[src/rtl/alu_md_control.sv]
// ALU control decode plus a radix-2 multi-cycle MULT/DIV sequencer with HI/LO.
// Stalls the single-cycle core while an iterative operation is in flight.
module alu_md_control #(
    parameter int WIDTH = 32,
    parameter bit MD_EN = 1'b1
) (
    input  logic             clk,
    input  logic             rst,
    input  logic             valid_i,
    input  logic [1:0]       ALUOp,
    input  logic [5:0]       funct,
    input  logic [WIDTH-1:0] rs_data,
    input  logic [WIDTH-1:0] rt_data,
    output logic [3:0]       ALUCtrl,
    output logic             stall_o,
    output logic             hilo_sel_o,
    output logic [WIDTH-1:0] hilo_rd_o,
    output logic [WIDTH-1:0] hi_o,
    output logic [WIDTH-1:0] lo_o
);
    localparam int CW = (WIDTH > 1) ? $clog2(WIDTH) : 1;

    typedef enum logic [1:0] {IDLE, BUSY, DONE} state_t;

    state_t             state_q, state_d;
    logic [CW-1:0]      count_q;
    logic [WIDTH-1:0]   hi_q, lo_q;
    logic [WIDTH-1:0]   ph_q, pl_q, b_q;
    logic               div_q, neg_q, rneg_q;

    logic               rtype, is_md, is_div, is_uns, issue, div0;
    logic               mthi, mtlo, last;
    logic               a_neg, b_neg;
    logic [WIDTH-1:0]   a_mag, b_mag;
    logic [WIDTH:0]     add_s, sub_s;
    logic [WIDTH-1:0]   nxt_hi, nxt_lo, fix_hi, fix_lo;
    logic [2*WIDTH-1:0] prod;

    always_comb begin
        ALUCtrl = 4'b0010;
        if (ALUOp == 2'b01) begin
            ALUCtrl = 4'b0110;
        end else if (ALUOp == 2'b10) begin
            case (funct)
                6'b100010, 6'b100011: ALUCtrl = 4'b0110;
                6'b100100:            ALUCtrl = 4'b0000;
                6'b100101:            ALUCtrl = 4'b0001;
                6'b100110:            ALUCtrl = 4'b0011;
                6'b100111:            ALUCtrl = 4'b1100;
                6'b101010:            ALUCtrl = 4'b0111;
                6'b101011:            ALUCtrl = 4'b1111;
                6'b000000:            ALUCtrl = 4'b0100;
                6'b000010:            ALUCtrl = 4'b0101;
                6'b000011:            ALUCtrl = 4'b1101;
                default:              ALUCtrl = 4'b0010;
            endcase
        end
    end

    assign rtype  = valid_i && (ALUOp == 2'b10);
    assign is_md  = MD_EN && rtype && (funct[5:2] == 4'b0110);
    assign is_div = funct[1];
    assign is_uns = funct[0];
    assign issue  = is_md && (state_q == IDLE);
    assign div0   = is_div && (rt_data == '0);
    assign mthi   = MD_EN && rtype && (funct == 6'b010001) && (state_q == IDLE);
    assign mtlo   = MD_EN && rtype && (funct == 6'b010011) && (state_q == IDLE);
    assign last   = (count_q == CW'(WIDTH - 1));

    assign hilo_sel_o = MD_EN && rtype &&
                        ((funct == 6'b010000) || (funct == 6'b010010));

    assign a_neg = !is_uns && rs_data[WIDTH-1];
    assign b_neg = !is_uns && rt_data[WIDTH-1];
    assign a_mag = a_neg ? -rs_data : rs_data;
    assign b_mag = b_neg ? -rt_data : rt_data;

    // ph:pl is the product accumulator (mult) or remainder:quotient (div)
    always_comb begin
        add_s = {1'b0, ph_q} + (pl_q[0] ? {1'b0, b_q} : '0);
        sub_s = {ph_q, pl_q[WIDTH-1]} - {1'b0, b_q};
        if (!div_q) begin
            nxt_hi = add_s[WIDTH:1];
            nxt_lo = {add_s[0], pl_q[WIDTH-1:1]};
        end else if (!sub_s[WIDTH]) begin
            nxt_hi = sub_s[WIDTH-1:0];
            nxt_lo = {pl_q[WIDTH-2:0], 1'b1};
        end else begin
            nxt_hi = {ph_q[WIDTH-2:0], pl_q[WIDTH-1]};
            nxt_lo = {pl_q[WIDTH-2:0], 1'b0};
        end
    end

    always_comb begin
        prod   = {nxt_hi, nxt_lo};
        fix_hi = nxt_hi;
        fix_lo = nxt_lo;
        if (!div_q) begin
            if (neg_q) prod = -prod;
            fix_hi = prod[2*WIDTH-1:WIDTH];
            fix_lo = prod[WIDTH-1:0];
        end else begin
            if (neg_q)  fix_lo = -nxt_lo;
            if (rneg_q) fix_hi = -nxt_hi;
        end
    end

    always_comb begin
        state_d = state_q;
        stall_o = 1'b0;
        case (state_q)
            IDLE: begin
                if (issue) begin
                    stall_o = 1'b1;
                    state_d = div0 ? DONE : BUSY;
                end
            end
            BUSY: begin
                stall_o = 1'b1;
                if (last) state_d = DONE;
            end
            DONE:    state_d = IDLE;
            default: state_d = IDLE;
        endcase
    end

    always_ff @(posedge clk) begin
        if (rst) begin
            state_q <= IDLE;
            count_q <= '0;
            hi_q    <= '0;
            lo_q    <= '0;
            ph_q    <= '0;
            pl_q    <= '0;
            b_q     <= '0;
            div_q   <= 1'b0;
            neg_q   <= 1'b0;
            rneg_q  <= 1'b0;
        end else begin
            state_q <= state_d;
            if (issue) begin
                count_q <= '0;
                ph_q    <= '0;
                pl_q    <= is_div ? a_mag : b_mag;
                b_q     <= is_div ? b_mag : a_mag;
                div_q   <= is_div;
                neg_q   <= a_neg ^ b_neg;
                rneg_q  <= a_neg;
                if (div0) begin
                    hi_q <= rs_data;
                    lo_q <= '1;
                end
            end else if (state_q == BUSY) begin
                ph_q    <= nxt_hi;
                pl_q    <= nxt_lo;
                count_q <= count_q + CW'(1);
                if (last) begin
                    hi_q <= fix_hi;
                    lo_q <= fix_lo;
                end
            end else begin
                if (mthi) hi_q <= rs_data;
                if (mtlo) lo_q <= rs_data;
            end
        end
    end

    assign hi_o      = MD_EN ? hi_q : '0;
    assign lo_o      = MD_EN ? lo_q : '0;
    assign hilo_rd_o = funct[1] ? lo_o : hi_o;

endmodule

[config.mk]
export PLATFORM = asap7
export DESIGN_NAME = alu_md_control
export DESIGN_NICKNAME = d
export VERILOG_FILES = /design/src/rtl/alu_md_control.sv
export SDC_FILE = /design/constraint.sdc
export NUM_CORES = 1
export LEC_CHECK = 0
export ABC_AREA = 0
export BUFFER_PORTS_ARGS = -buffer_cell BUFx2_ASAP7_75t_R
export CAP_MARGIN = 20
export CORE_ASPECT_RATIO = 0.7
export CORE_MARGIN = 2.5
export CORE_UTILIZATION = 47
export CORNER = TC
export CTS_CLUSTER_DIAMETER = 50
export CTS_CLUSTER_SIZE = 14
export DETAILED_ROUTE_END_ITERATION = 12
export PLACE_DENSITY = 0.67
export SLEW_MARGIN = 30
export SYNTH_ARGS = -nofsm -noshare
export SYNTH_HDL_FRONTEND = slang
export SYNTH_SLANG_ARGS = --single-unit
[constraint.sdc]
# times in ps, capacitances in fF
create_clock -name clk -period 2150 [get_ports clk]
set_input_delay 322.5 -clock clk [delete_from_list [all_inputs] [get_ports clk]]
set_output_delay 322.5 -clock clk [all_outputs]
set_load 0.5 [all_outputs]
Yosys cells after proc, flatten, opt, wreduce, memory -nomap -nowiden
Cells that the tools add are included.
{ "totals": {"register_bits": 170, "input_bits": 75, "word_cells": 102} }
{ "classes": {"addsub": 8, "eq_ne": 23, "mux": 36, "bitwise_logic": 1, "reduce_logical": 24} }
{ "op_table": {"columns": ["operator", "n"], "rows": [
  ["$mux W32", 25],
  ["$neg A32 Y32", 4],
  ["$mux W64", 1],
  ["$neg A64 Y64", 1],
  ["$eq A6 B6 Y1 const B", 8],
  ["$pmux W4 S10", 1],
  ["$add A32 B32 Y33", 1],
  ["$sub A33 B32 Y33", 1],
  ["$logic_not A32 Y1", 1],
  ["$eq A6 B5 Y1 const B", 4],
  ["$eq A6 B2 Y1 const B", 2],
  ["$logic_and A1 B1 Y1", 11],
  ["$mux W4", 2],
  ["$logic_not A6 Y1", 1],
  ["$mux W2", 3],
  ["$reduce_and A3 Y1", 2],
  ["$reduce_bool A3 Y1", 2],
  ["$add A5 B1 Y5 const B", 1],
  ["$eq A5 B5 Y1 const B", 1],
  ["$eq A2 B1 Y1 const B", 2],
  ["$eq A4 B3 Y1 const B", 1],
  ["$ne A2 B2 Y1 const B", 2],
  ["$pmux W2 S2", 1],
  ["$reduce_or A2 Y1", 2],
  ["other kinds (11)", 12]
]} }

Longest topological paths before layout
Gate-level depths: netlist of the first run.
{ "logic_depth": {"word_depth": 9, "mapped_depth": 23, "ltp_nobuf": 18} }

Least setup slack after synthesis of the first run
OpenSTA, ideal clock, no wires.
{ "synth_timing": {"path_kind": "input -> register", "from": "input port rt_data[3]", "to": "register hi_q[3] (netlist: hi_o[3])", "setup_time_ps": 18.4, "t_arrival_ps": 907.7, "required_ps": 2131.6, "setup_slack_ps": 1223.9, "cell_stages": 15, "path_buffers": 1, "path_cell_list": "OR4x1 > OR3x1 > OR5x1 > OR3x1 > OR4x1 > OR2x2 > OR4x1 > OR3x1 > OR3x1 > OR4x1 > AOI21x1 > OA21x2 > BUFx2 > OA21x2 > OA21x2"} }
{ "synth_via": {"elab_chain_len": 4} }
{ "synth_rtl": {"columns": ["item", "line_no", "rtl"], "rows": [
  ["start: declaration", "13", "input logic [WIDTH-1:0] rt_data,"],
  ["$logic_not A32 Y1", "65", "assign div0 = is_div && (rt_data == '0);"],
  ["$logic_and A1 B1 Y1", "65", null],
  ["$ne A2 B1 Y1 (no line)", null, null],
  ["$reduce_and A3 Y1 (no line)", null, null],
  ["end signal: assignment", "150", "hi_q <= rs_data;"],
  ["end signal: assignment", "158", "hi_q <= fix_hi;"],
  ["end signal: assignment", "162", "if (mthi) hi_q <= rs_data;"],
  ["end: declaration", "27", "logic [WIDTH-1:0] hi_q, lo_q;"]
]} }
No other way between the ends.
A chain may end at the register's enable or synchronous reset.

Worst setup path in the final report of the first run
{ "layout_timing": {"from": "input port rt_data[0]", "to": "register lo_q[22] (netlist: lo_o[22])"} }
{ "layout_via": {"elab_chain_len": 4} }
{ "layout_rtl": {"columns": ["item", "line_no", "rtl"], "rows": [
  ["$logic_not A32 Y1", "65", null],
  ["$logic_and A1 B1 Y1", "65", null],
  ["$ne A2 B1 Y1 (no line)", null, null],
  ["$reduce_and A3 Y1 (no line)", null, null],
  ["end signal: assignment", "159", "lo_q <= fix_lo;"],
  ["end signal: assignment", "163", "if (mtlo) lo_q <= rs_data;"],
  ["end: declaration", "27", null]
]} }
No other way between the ends.

==> metrics.md, run 1 <==
| Metric | Value |
|---|---|
| Status | `finished, final reports clean` |
| # setup viols final | `0` |
| ANT cells | `0` |
| Post-route ant nets | `0` |
| Dpl hpwl | `slightly below 8000 µm` |
| Post-Syn Instances | `between 2000 and 3000` |
| CP delay by family, top | `simple AND/OR/NAND/NOR gates` |
| CP startpoint kind | `primary input` |
| Clock Pin Slew Worst Setup and Hold Paths | `18 ps` |
| Global-route wire length before repair | `~14000 µm` |
| Clock Tree Buf Depth | `2` |
| Crit path from | `rt_data[0]` |
| Critical Path Fanout Max | `13` |
| Vias | `27520` |
| # clock sinks | `170` |
| Initial DRC Count | `between 700 and 800` |
| Static Leak | `about 350 nW` |
| Syn. warnings | `1` |
| Starting Density | `0.4789` |
| Vias in the first global route | `22360` |
| Top Layer Used | `M6` |
| R2R Path End | `hi_o[25]$_SDFFE_PP0P_` |
| Number of setup buffers added after CTS | `0` |
| Share of post-route cells with drive strength above 1 | `0.4183` |
| Fill cells | `3233` |
| Mapped Area | `just over 300 µm²` |
| Syn nets | `between 2000 and 3000` |
| TritonCTS buffer count | `17` |
| Wire length on M3 | `slightly below 4000 µm` |
| Die Width | `~36 µm` |
| Final Cycle Share | `0.4591` |
| Skew final | `between 10 and 15 ps` |
| Placed instance count | `about 2800` |
| Crit Path Category | `primary input to flop` |
| R2r startpoint | `b_q[0]$_SDFFE_PP0P_` |
| Register area share after synthesis | `0.1611` |
| Drt drc | `0` |
| CP arrival | `1061 ps` |
| Max VDD drop | `between 0.8 and 0.9 mV` |
| Register Area | `between 40 and 50 µm²` |
| Full die area | `approximately 940 µm²` |
| Worst Hold Class | `flop to flop` |
| Util after Layout | `0.5049` |
| Synth async-reset ratio | `0` |
| Largest net degree at the start of global routing | `just under 90` |
| Area Growth Syn to Fin | `5.440%` |
| PwrDens | `between 800 and 900 nW/µm²` |
| Die Y | `roughly 26 µm` |
| Clock Latency Late Sink | `around 85 ps` |
| Setup tns final | `0 ps` |
| Final net count | `2752` |
| I/O pin cnt | `177` |
| Post-CTS sizing | `0` |
| Mapped Avg Cell Area | `0.1155 µm²` |
| Placeable Area | `between 600 and 700 µm²` |
| Distinct cells, synth | `41` |
| M2 WL | `approximately 3700 µm` |
| Maximum clock frequency | `1.013 GHz` |
| DR WL M4 | `2020 µm` |
| RD Place Congestion | `~0.63` |
| Levels on crit path | `18` |
| Congestion Overflow GR | `0` |
| # H-tree levels | `4` |
| Fin cells | `2883` |
| Clock Tree Root | `BUFx8` |
| Most common cell after layout, fill and taps aside | `AO21x1` |
| DR pass1 iterations | `6` |
| Most used DFF post-synth | `DFFHQNx1` |
| Critical path endpoint category | `flop` |
| Final wirelength | `between 9000 and 10000 µm` |
| Worst-margin pin slew | `roughly 230 ps` |
| CTS Hold Buffers Added | `0` |
| Post-DR wirelength/cell | `3.452 µm` |
| R2R setup slack | `about 1200 ps` |
| Max Cap Viol | `0` |
| Worst setup path endpoint | `lo_o[22]$_SDFFE_PP0P_` |
| Seq cells post-synth | `170` |
| CTS tree | `built` |
| Critical path's slowest cell | `OR5x1` |
| Worst-case reg-to-reg path depth | `18` |
| Buf+Inv Stages, Crit Path | `4` |
| CP Cell Sequence | `BUFx2, OR4x1, OR3x1, OR5x1, OR3x1, OR4x1, OR2x2, OR4x1, OR3x1, OR3x1, OR4x1, AOI21x1, OAI21x1, NOR2x1, BUFx6f, BUFx6f, AO221x1, INVx1` |
| Tmin final | `between 900 and 1000 ps` |
| Slew Viols, Final | `0` |
| CP peak stage delay | `between 60 and 70 ps` |
| Critical Path RT | `2224 ps` |
| I/O Buffers | `approximately 180` |
| Unrepaired setup endpoints after global routing | `no` |
| Max-slew headroom | `0.2926` |
| Fin. Hold Viols | `0` |
| Total GRT Usage | `0.1192` |
| Multi-input logic area | `approximately 230 µm²` |
| Vias/cell | `~9.5` |
| # rows | `between 70 and 80` |
| Commonest non-fill, non-tap cells in the layout | `AO21x1, XNOR2x2, AND2x2, INVx1, OA21x2` |
cell type report:
type,instances,share of cell area
Multi-Input combinational cell,2093,0.7215
Sequential cell,170,0.1530
Timing Repair Buffer,214,0.05676
Inverter,179,0.02418
Clock buffer,20,0.01896
Tap cell,196,0.01762
Clock inverter,11,0.007999
through the flow:
step / power, mW / instance area [µm²] / hold WS, ps / setup WS [ps]
4_1_cts: 0.2860 / 321.7 / 58.70 / 1119
3_3_place_gp: 0.1733 / 311.9 / 58.55 / 977.5
3_5_place_dp: 0.1743 / 313.0 / 58.11 / 1089
5_1_grt: 0.2929 / 324.4 / 60.53 / 1151
6_report: 0.2883 / 324.4 / 58.17 / 1163
2_1_floorplan: 0.1598 / 307.7 / 56.38 / 1224
worst reg2reg max path: cells and delay by family (launching register included):
kind / cells / stage delay, ps
XOR/XNOR: 1 / 40
AND/OR/NAND/NOR: 8 / 470
adder cells (fa/ha/maj): 1 / 27
AO/OA/AOI/OAI: 7 / 282
buffers and inverters: 1 / 34
flip-flops: 1 / 90
flip-flops by register name (all words and copies together), names as in the netlist:
name     flops
hi_o        32
div_q        1
rneg_q       1
neg_q        1
state_q      2
ph_q        32
b_q         32
pl_q        32
count_q      5
lo_o        32
cell usage after synthesis, types with 20 or more instances:
cell type | number | area (µm²)
AND2x2 | 192 | 16.80
AND3x1 | 108 | 9.448
AND4x1 | 51 | 5.205
AO21x1 | 263 | 23.01
AO221x1 | 67 | 9.769
AO22x1 | 23 | 3.018
AOI211x1 | 41 | 7.173
AOI21x1 | 53 | 6.182
AOI221x1 | 24 | 4.899
BUFx2 | 219 | 15.97
DFFHQNx1 | 170 | 49.57
INVx1 | 179 | 7.829
MAJx2 | 20 | 2.624
NAND2x1 | 171 | 14.96
NOR2x1 | 120 | 10.50
OA211x2 | 118 | 13.76
OA21x2 | 177 | 18.06
OAI21x1 | 34 | 3.966
OR2x2 | 61 | 5.336
OR3x1 | 115 | 10.06
OR4x1 | 58 | 5.919
XNOR2x2 | 219 | 35.12
XOR2x2 | 28 | 4.491
worst min-delay path by stage:
| stage | from | slack, ps | cells past startpoint | endpoint |
|---|---|---|---|---|
| after floorplan | hi_o[12]$_SDFFE_PP0P_ | 56 | 1 | hi_o[12]$_SDFFE_PP0P_ |
| after global placement | hi_o[2]$_SDFFE_PP0P_ | 59 | 1 | hi_o[2]$_SDFFE_PP0P_ |
| after detailed placement | hi_o[15]$_SDFFE_PP0P_ | 58 | 1 | hi_o[15]$_SDFFE_PP0P_ |
| after CTS | hi_o[8]$_SDFFE_PP0P_ | 59 | 1 | hi_o[8]$_SDFFE_PP0P_ |
| after global routing | hi_o[8]$_SDFFE_PP0P_ | 61 | 1 | hi_o[8]$_SDFFE_PP0P_ |
| final | hi_o[15]$_SDFFE_PP0P_ | 58 | 1 | hi_o[15]$_SDFFE_PP0P_ |
where the power goes:
group / total [mW] / switching [mW] / internal (mW)
Clock: 0.115 / 0.0497 / 0.0652
Combinational: 0.0758 / 0.0411 / 0.0344
Sequential: 0.0976 / 0.00184 / 0.0958
Total: 0.288 / 0.0927 / 0.195
per-layer routing:
| layer | GRT usage | vias to the layer above |
|---|---|---|
| M4 | 0.07042 | 257 |
| M5 | 0.02517 | 17 |
| M2 | 0.3055 | 14910 |
| M6 | 0.001524 | 0 |
| M7 | 0 | - |
| M3 | 0.1876 | 2726 |
| M1 | - | 9612 |
logic make-up (layout without fill, tap and decap cells):
kind of cell    after synthesis  in the layout  synth area share
compound gates              892            892            0.3436
buf+inv                     401            424           0.07818
xor+xnor                    247            247            0.1287
flops                       170            170            0.1611
simple gates                932            932            0.2786
fa+ha+maj                    22             22          0.009855
(Power assumes the default switching activity.)
==> run 2, diff against run 1 <==
Settings changed: PLACE_DENSITY 0.67 to 0.69.
Clock period 2150 ps to 860 ps, I/O delays scaled along.
==> metrics.md, run 2 (synthesis results as in run 1) <==
| Metric | Value |
|---|---|
| GR Util M4 | `0.07297 (+0.002550)` |
| GR Layer Usage M3 | `0.1928 (+0.005106)` |
| Max VDD drop | `1.940 mV (+130%)` |
| Dpl hpwl | `7855 µm (+1.5%)` |
| Total power | `0.7266 mW (+150%)` |
| PwrDens | `2211 nW/µm² (+150%)` |
| Placed instance count | `2880 (+1.4%)` |
| CP arrival | `860 ps (-202 ps)` |
| Critical Path Fanout Max | `11 (-2)` |
| Commonest non-fill, non-tap cells in the layout | `AO21x1, XNOR2x2, AND2x2, INVx1, OA21x2` |
| CTS Hold Buffers Added | `0 (unchanged)` |
| Hold_sp | `hi_o[12]$_SDFFE_PP0P_` |
| Fin. Hold Viols | `0 (unchanged)` |
| Max Cap Viol | `0 (unchanged)` |
| # rows | `78 (unchanged)` |
| Clock Latency Late Sink | `86 ps (about the same)` |
| Number of setup buffers added after CTS | `0 (unchanged)` |
| Vias in the first global route | `22890 (+2.4%)` |
| Clock Pin Slew Worst Setup and Hold Paths | `18 ps (about the same)` |
| Hold_ws | `59.32 ps (+1.148 ps)` |
| Placed Area | `316.3 µm² (+1.1%)` |
| GR peak layer | `M2` |
| Fin cells | `2922 (+1.4%)` |
| Sequential Power Share | `0.334 (-0.005)` |
| Net load switching power | `0.2486 mW (+170%)` |
| TritonCTS buffer count | `17 (unchanged)` |
| Critical path endpoint category | `flop` |
| Clock power share | `0.402 (+0.003)` |
| Max-slew headroom | `0.2413 (-0.05136)` |
| Crit Path Category | `flop to flop` |
| DR pass1 iterations | `4 (-2)` |
| Hold Path Stages | `1 (unchanged)` |
| Critical Path RT | `927 ps (-1298 ps)` |
| Vias/cell | `9.457 (-0.93%)` |
| Tmin final | `a little under 800 ps` |
| # setup viols final | `0 (unchanged)` |
| Status | `finished, final reports clean` |
| Post-CTS sizing | `0 (unchanged)` |
| Final Cycle Share | `0.9221` |
| ANT cells | `0 (unchanged)` |
| Initial DRC Count | `970 (+33%)` |
| M2 usage in global routing | `0.3009 (-0.004596)` |
| Util after Layout | `0.5114 (+0.006421)` |
| Largest net degree at the start of global routing | `125 (+40%)` |
| CP startpoint kind | `flop` |
| P_int | `0.4776 mW (+140%)` |
| Most common cell after layout, fill and taps aside | `AO21x1` |
| Full die area | `939.6 µm² (unchanged)` |
| CTS tree | `built` |
| Drt drc | `0 (unchanged)` |
| Worst setup margin | `66.96 ps (-1096 ps)` |
| I/O pin cnt | `177 (unchanged)` |
| Final wirelength | `9966 µm (+0.14%)` |
| Starting Density | `0.4789 (unchanged)` |
| Unrepaired setup endpoints after global routing | `no` |
| # H-tree levels | `4 (unchanged)` |
| Skew final | `9.808 ps (-0.6565 ps)` |
| Worst-case reg-to-reg path depth | `19 (+1)` |
| Crit path from | `b_q[1]$_SDFFE_PP0P_` |
| Placeable Area | `642.5 µm² (unchanged)` |
| Post-DR wirelength/cell | `3.411 µm (-1.2%)` |
| Static Leak | `353.4 nW (+2.3%)` |
| Worst Hold Class | `flop to flop` |
| DP Worst Slack | `49.81 ps (-1039 ps)` |
| Comb power frac | `0.264 (about the same)` |
| Global-route wire length before repair | `14140 µm (+1.0%)` |
| Total GRT Usage | `0.1197 (+0.0004339)` |
| RD Place Congestion | `0.6388 (+0.63%)` |
| Design area | `328.6 µm² (+1.3%)` |
| Area Growth Syn to Fin | `6.780%` |
| Fill cells | `3281 (+1.5%)` |
| Congestion Overflow GR | `0 (unchanged)` |
| Final net count | `2790 (+1.4%)` |
| R2r startpoint | `b_q[1]$_SDFFE_PP0P_` |
| Maximum clock frequency | `approximately 1.3 GHz` |
| I/O Buffers | `176 (unchanged)` |
| Die Width | `35.58 µm (unchanged)` |
| Clock Tree Root | `BUFx8` |
| Die Y | `26.41 µm (unchanged)` |
| Share of post-route cells with drive strength above 1 | `0.4266 (+0.008322)` |
| Worst-margin pin slew | `242.8 ps (+16.43 ps)` |
| Sw Ratio | `0.3422 (+0.02066)` |
| Clock Tree Buf Depth | `2 (unchanged)` |
| Slew Viols, Final | `0 (unchanged)` |
| # clock sinks | `170 (unchanged)` |
| Post-route ant nets | `0 (unchanged)` |
| Vias | `27630 (+0.41%)` |
| Setup tns final | `0 ps (unchanged)` |
[run 2: final timing paths]
path | end | slack [ps]
worst max-delay path | hi_o[25]$_SDFFE_PP0P_ | 67
worst min-delay path | hi_o[12]$_SDFFE_PP0P_ | 59
worst max register to register | hi_o[25]$_SDFFE_PP0P_ | 67
worst min register to register | hi_o[12]$_SDFFE_PP0P_ | 59
[run 2: critical path, cell delays in order (launching register included)]
cell and delay [ps]:
DFFHQNx1 81, INVx1 31, FAx1 43, OR2x2 33, AO221x1 31, AND4x1 43, OAI21x1 20, AOI211x1 17
BUFx3 31, OR3x1 64, BUFx3 47, AND4x1 35, OR4x1 50, AND4x1 58, AND4x1 50, AND2x2 26
AO21x1 19, AO33x2 34, XNOR2x2 37, AOI221x1 16
[run 2: cell type report]
type	count	area [µm²]	share of cell area
clock buffers	17	5.307	0.01615
clock inverters	15	4.301	0.01309
inverters	179	7.844	0.02387
multi-input cells	2093	234.1	0.7124
flip-flops and latches	170	49.64	0.1511
well taps	196	5.715	0.01739
repair buffers	252	21.68	0.06598
[run 2: power groups by stage]
stage                     clock network, mW  registers (mW)  logic, mW
after floorplan                           0           0.249      0.150
after global placement                    0           0.251      0.184
after detailed placement                  0           0.251      0.186
after CTS                             0.291           0.243      0.186
after global routing                  0.297           0.243      0.197
final                                 0.292           0.243      0.192
[run 2: routing by layer]
metal	vias up	wire length [µm]
M1	9688	-
M2	14920	3714
M4	260	1979
M6	2	33
M5	18	317
M7	-	0
M3	2740	3921
==> run 3, diff against run 2 <==
Settings changed: CORE_MARGIN 2.5 to 1.
==> metrics.md, run 3 (synthesis results as in run 1) <==
| Metric | Value |
|---|---|
| Clock Latency Late Sink | `85 ps (about the same)` |
| RD Place Congestion | `0.6603 (+3.4%)` |
| Buf+Inv Stages, Crit Path | `3 (unchanged)` |
| Util after Layout | `0.5099 (-0.001475)` |
| Worst Hold Class | `flop to flop` |
| Vias in the first global route | `22700 (-0.83%)` |
| Status | `finished, final reports clean` |
| Vias/cell | `9.473 (+0.18%)` |
| Full die area | `762.6 µm² (-19%)` |
| DR pass1 iterations | `5 (+1)` |
| # setup viols final | `0 (unchanged)` |
| Crit Path Category | `flop to flop` |
| CP delay by family, top | `simple AND/OR/NAND/NOR gates` |
| Most common cell after layout, fill and taps aside | `AO21x1` |
| Dpl hpwl | `7516 µm (-4.3%)` |
| Max VDD drop | `1.987 mV (+2.4%)` |
| Fin cells | `2911 (-0.38%)` |
| Post-DR wirelength/cell | `3.316 µm (-2.8%)` |
| Skew final | `8.565 ps (-1.243 ps)` |
| Initial DRC Count | `778 (-20%)` |
| Post-route ant nets | `0 (unchanged)` |
| Share of post-route cells with drive strength above 1 | `0.4243 (-0.002323)` |
| Vias | `27580 (-0.20%)` |
| Maximum clock frequency | `1.256 GHz (-0.41%)` |
| Max Cap Viol | `0 (unchanged)` |
| Starting Density | `0.4789 (unchanged)` |
| # H-tree levels | `4 (unchanged)` |
| CP peak stage delay | `62 ps (-18 ps)` |
| # clock sinks | `170 (unchanged)` |
| Drt drc | `0 (unchanged)` |
| Placed Area | `315.3 µm² (-0.33%)` |
| TritonCTS buffer count | `17 (unchanged)` |
| CP Cell Sequence | `BUFx3, INVx1, AND2x2, FAx1, OR2x2, AO221x1, AND4x1, OAI21x1, AO211x2, AO21x1, BUFx3, AO33x2, OR3x1, AND3x1, AND5x1, AND2x2, AND5x1, OA22x2, XNOR2x2, AOI221x1` |
| CTS tree | `built` |
| Global-route wire length before repair | `13840 µm (-2.1%)` |
| Congestion Overflow GR | `0 (unchanged)` |
| Fin. Hold Viols | `0 (unchanged)` |
| Clock Pin Slew Worst Setup and Hold Paths | `20 ps (+2 ps)` |
| ANT cells | `0 (unchanged)` |
| Placeable Area | `642.5 µm² (unchanged)` |
| CP arrival | `859 ps (about the same)` |
| Worst-margin pin slew | `208.8 ps (-33.94 ps)` |
| CP startpoint kind | `flop` |
| Tmin final | `796.3 ps (+3.304 ps)` |
| Static Leak | `351.0 nW (-0.66%)` |
| Die Y | `23.41 µm (-11%)` |
| Die Width | `32.58 µm (-8.4%)` |
| I/O pin cnt | `177 (unchanged)` |
| Critical Path Fanout Max | `17 (+6)` |
| Critical path's slowest cell | `AO211x2` |
| Post-CTS sizing | `0 (unchanged)` |
| CTS Hold Buffers Added | `0 (unchanged)` |
| Commonest non-fill, non-tap cells in the layout | `AO21x1, XNOR2x2, AND2x2, INVx1, OA21x2` |
| Placed instance count | `2870 (-0.35%)` |
| Final net count | `2779 (-0.39%)` |
| Design area | `327.6 µm² (-0.29%)` |
| # rows | `78 (unchanged)` |
| Unrepaired setup endpoints after global routing | `no` |
| Max-slew headroom | `0.3473 (+0.1061)` |
| Setup tns final | `0 ps (unchanged)` |
| Slew Viols, Final | `0 (unchanged)` |
| Clock Tree Root | `BUFx8` |
| I/O Buffers | `176 (unchanged)` |
| Final Cycle Share | `0.9260 (+0.003842)` |
| Final wirelength | `9654 µm (-3.1%)` |
| Fill cells | `3201 (-2.4%)` |
| Largest net degree at the start of global routing | `125 (unchanged)` |
| Critical Path RT | `923 ps (-3 ps)` |
| Total GRT Usage | `0.1448 (+0.02514)` |
| Critical path endpoint category | `flop` |
| Number of setup buffers added after CTS | `0 (unchanged)` |
| Area Growth Syn to Fin | `6.472%` |
| Clock Tree Buf Depth | `2 (unchanged)` |
| PwrDens | `2212 nW/µm² (about the same)` |
[run 3: cell count changes in the layout (fill, tap and decap cells not counted), sizes merged]
cell     before  now
BUF         269  258
INV         184  183
CKINVDC      10   11
[run 3: worst reg2reg max path, delay by kind of cell, from the launching register on]
kind / cells / stage delay [ps]
AND/OR/NAND/NOR: 8 / 303
AO/OA/AOI/OAI: 7 / 264
buffers and inverters: 3 / 99
flip-flops: 1 / 48
XOR/XNOR: 1 / 35
adder cells (fa/ha/maj): 1 / 29
[run 3: path summary, 6_finish.rpt]
path	start	end	slack (ps)	cells after the start
hold / removal	hi_o[8]$_SDFFE_PP0P_	hi_o[8]$_SDFFE_PP0P_	59	1
hold reg to reg	hi_o[8]$_SDFFE_PP0P_	hi_o[8]$_SDFFE_PP0P_	59	1
setup reg to reg	b_q[0]$_SDFFE_PP0P_	hi_o[30]$_SDFFE_PP0P_	64	20
setup / recovery	b_q[0]$_SDFFE_PP0P_	hi_o[30]$_SDFFE_PP0P_	64	20
[run 3: metrics by stage]
step / power, mW / setup WS [ps] / hold WS (ps)
6_report: 0.7249 / 63.65 / 58.57
5_1_grt: 0.7364 / 49.66 / 59.51
4_1_cts: 0.7190 / 75.92 / 58.76
3_5_place_dp: 0.4356 / 42.22 / 58.27
3_3_place_gp: 0.4338 / 52.73 / 58.96
2_1_floorplan: 0.3990 / 77.75 / 56.38
[run 3: power by group]
group          internal, mW  switching [mW]
logic                0.0867           0.103
registers             0.239         0.00382
clock network         0.151           0.141
total                 0.477           0.248
[run 3: area by class of cell]
type | count | area [µm²] | area share
Clock buffer | 17 | 5.307 | 0.01620
Clock inverter | 15 | 4.491 | 0.01371
Inverter | 179 | 7.844 | 0.02394
Multi-Input combinational cell | 2093 | 234.1 | 0.7145
Sequential cell | 170 | 49.64 | 0.1515
Tap cell | 196 | 5.715 | 0.01744
Timing Repair Buffer | 241 | 20.54 | 0.06270
[run 3: layer usage]
| layer | GRT usage | vias up | routed length [µm] |
|---|---|---|---|
| M7 | 0 | - | 0 |
| M4 | 0.07749 | 251 | 2022 |
| M6 | 0.0002393 | 0 | 12 |
| M2 | 0.3807 | 14800 | 3578 |
| M3 | 0.2383 | 2850 | 3866 |
| M1 | - | 9666 | - |
| M5 | 0.01720 | 12 | 176 |
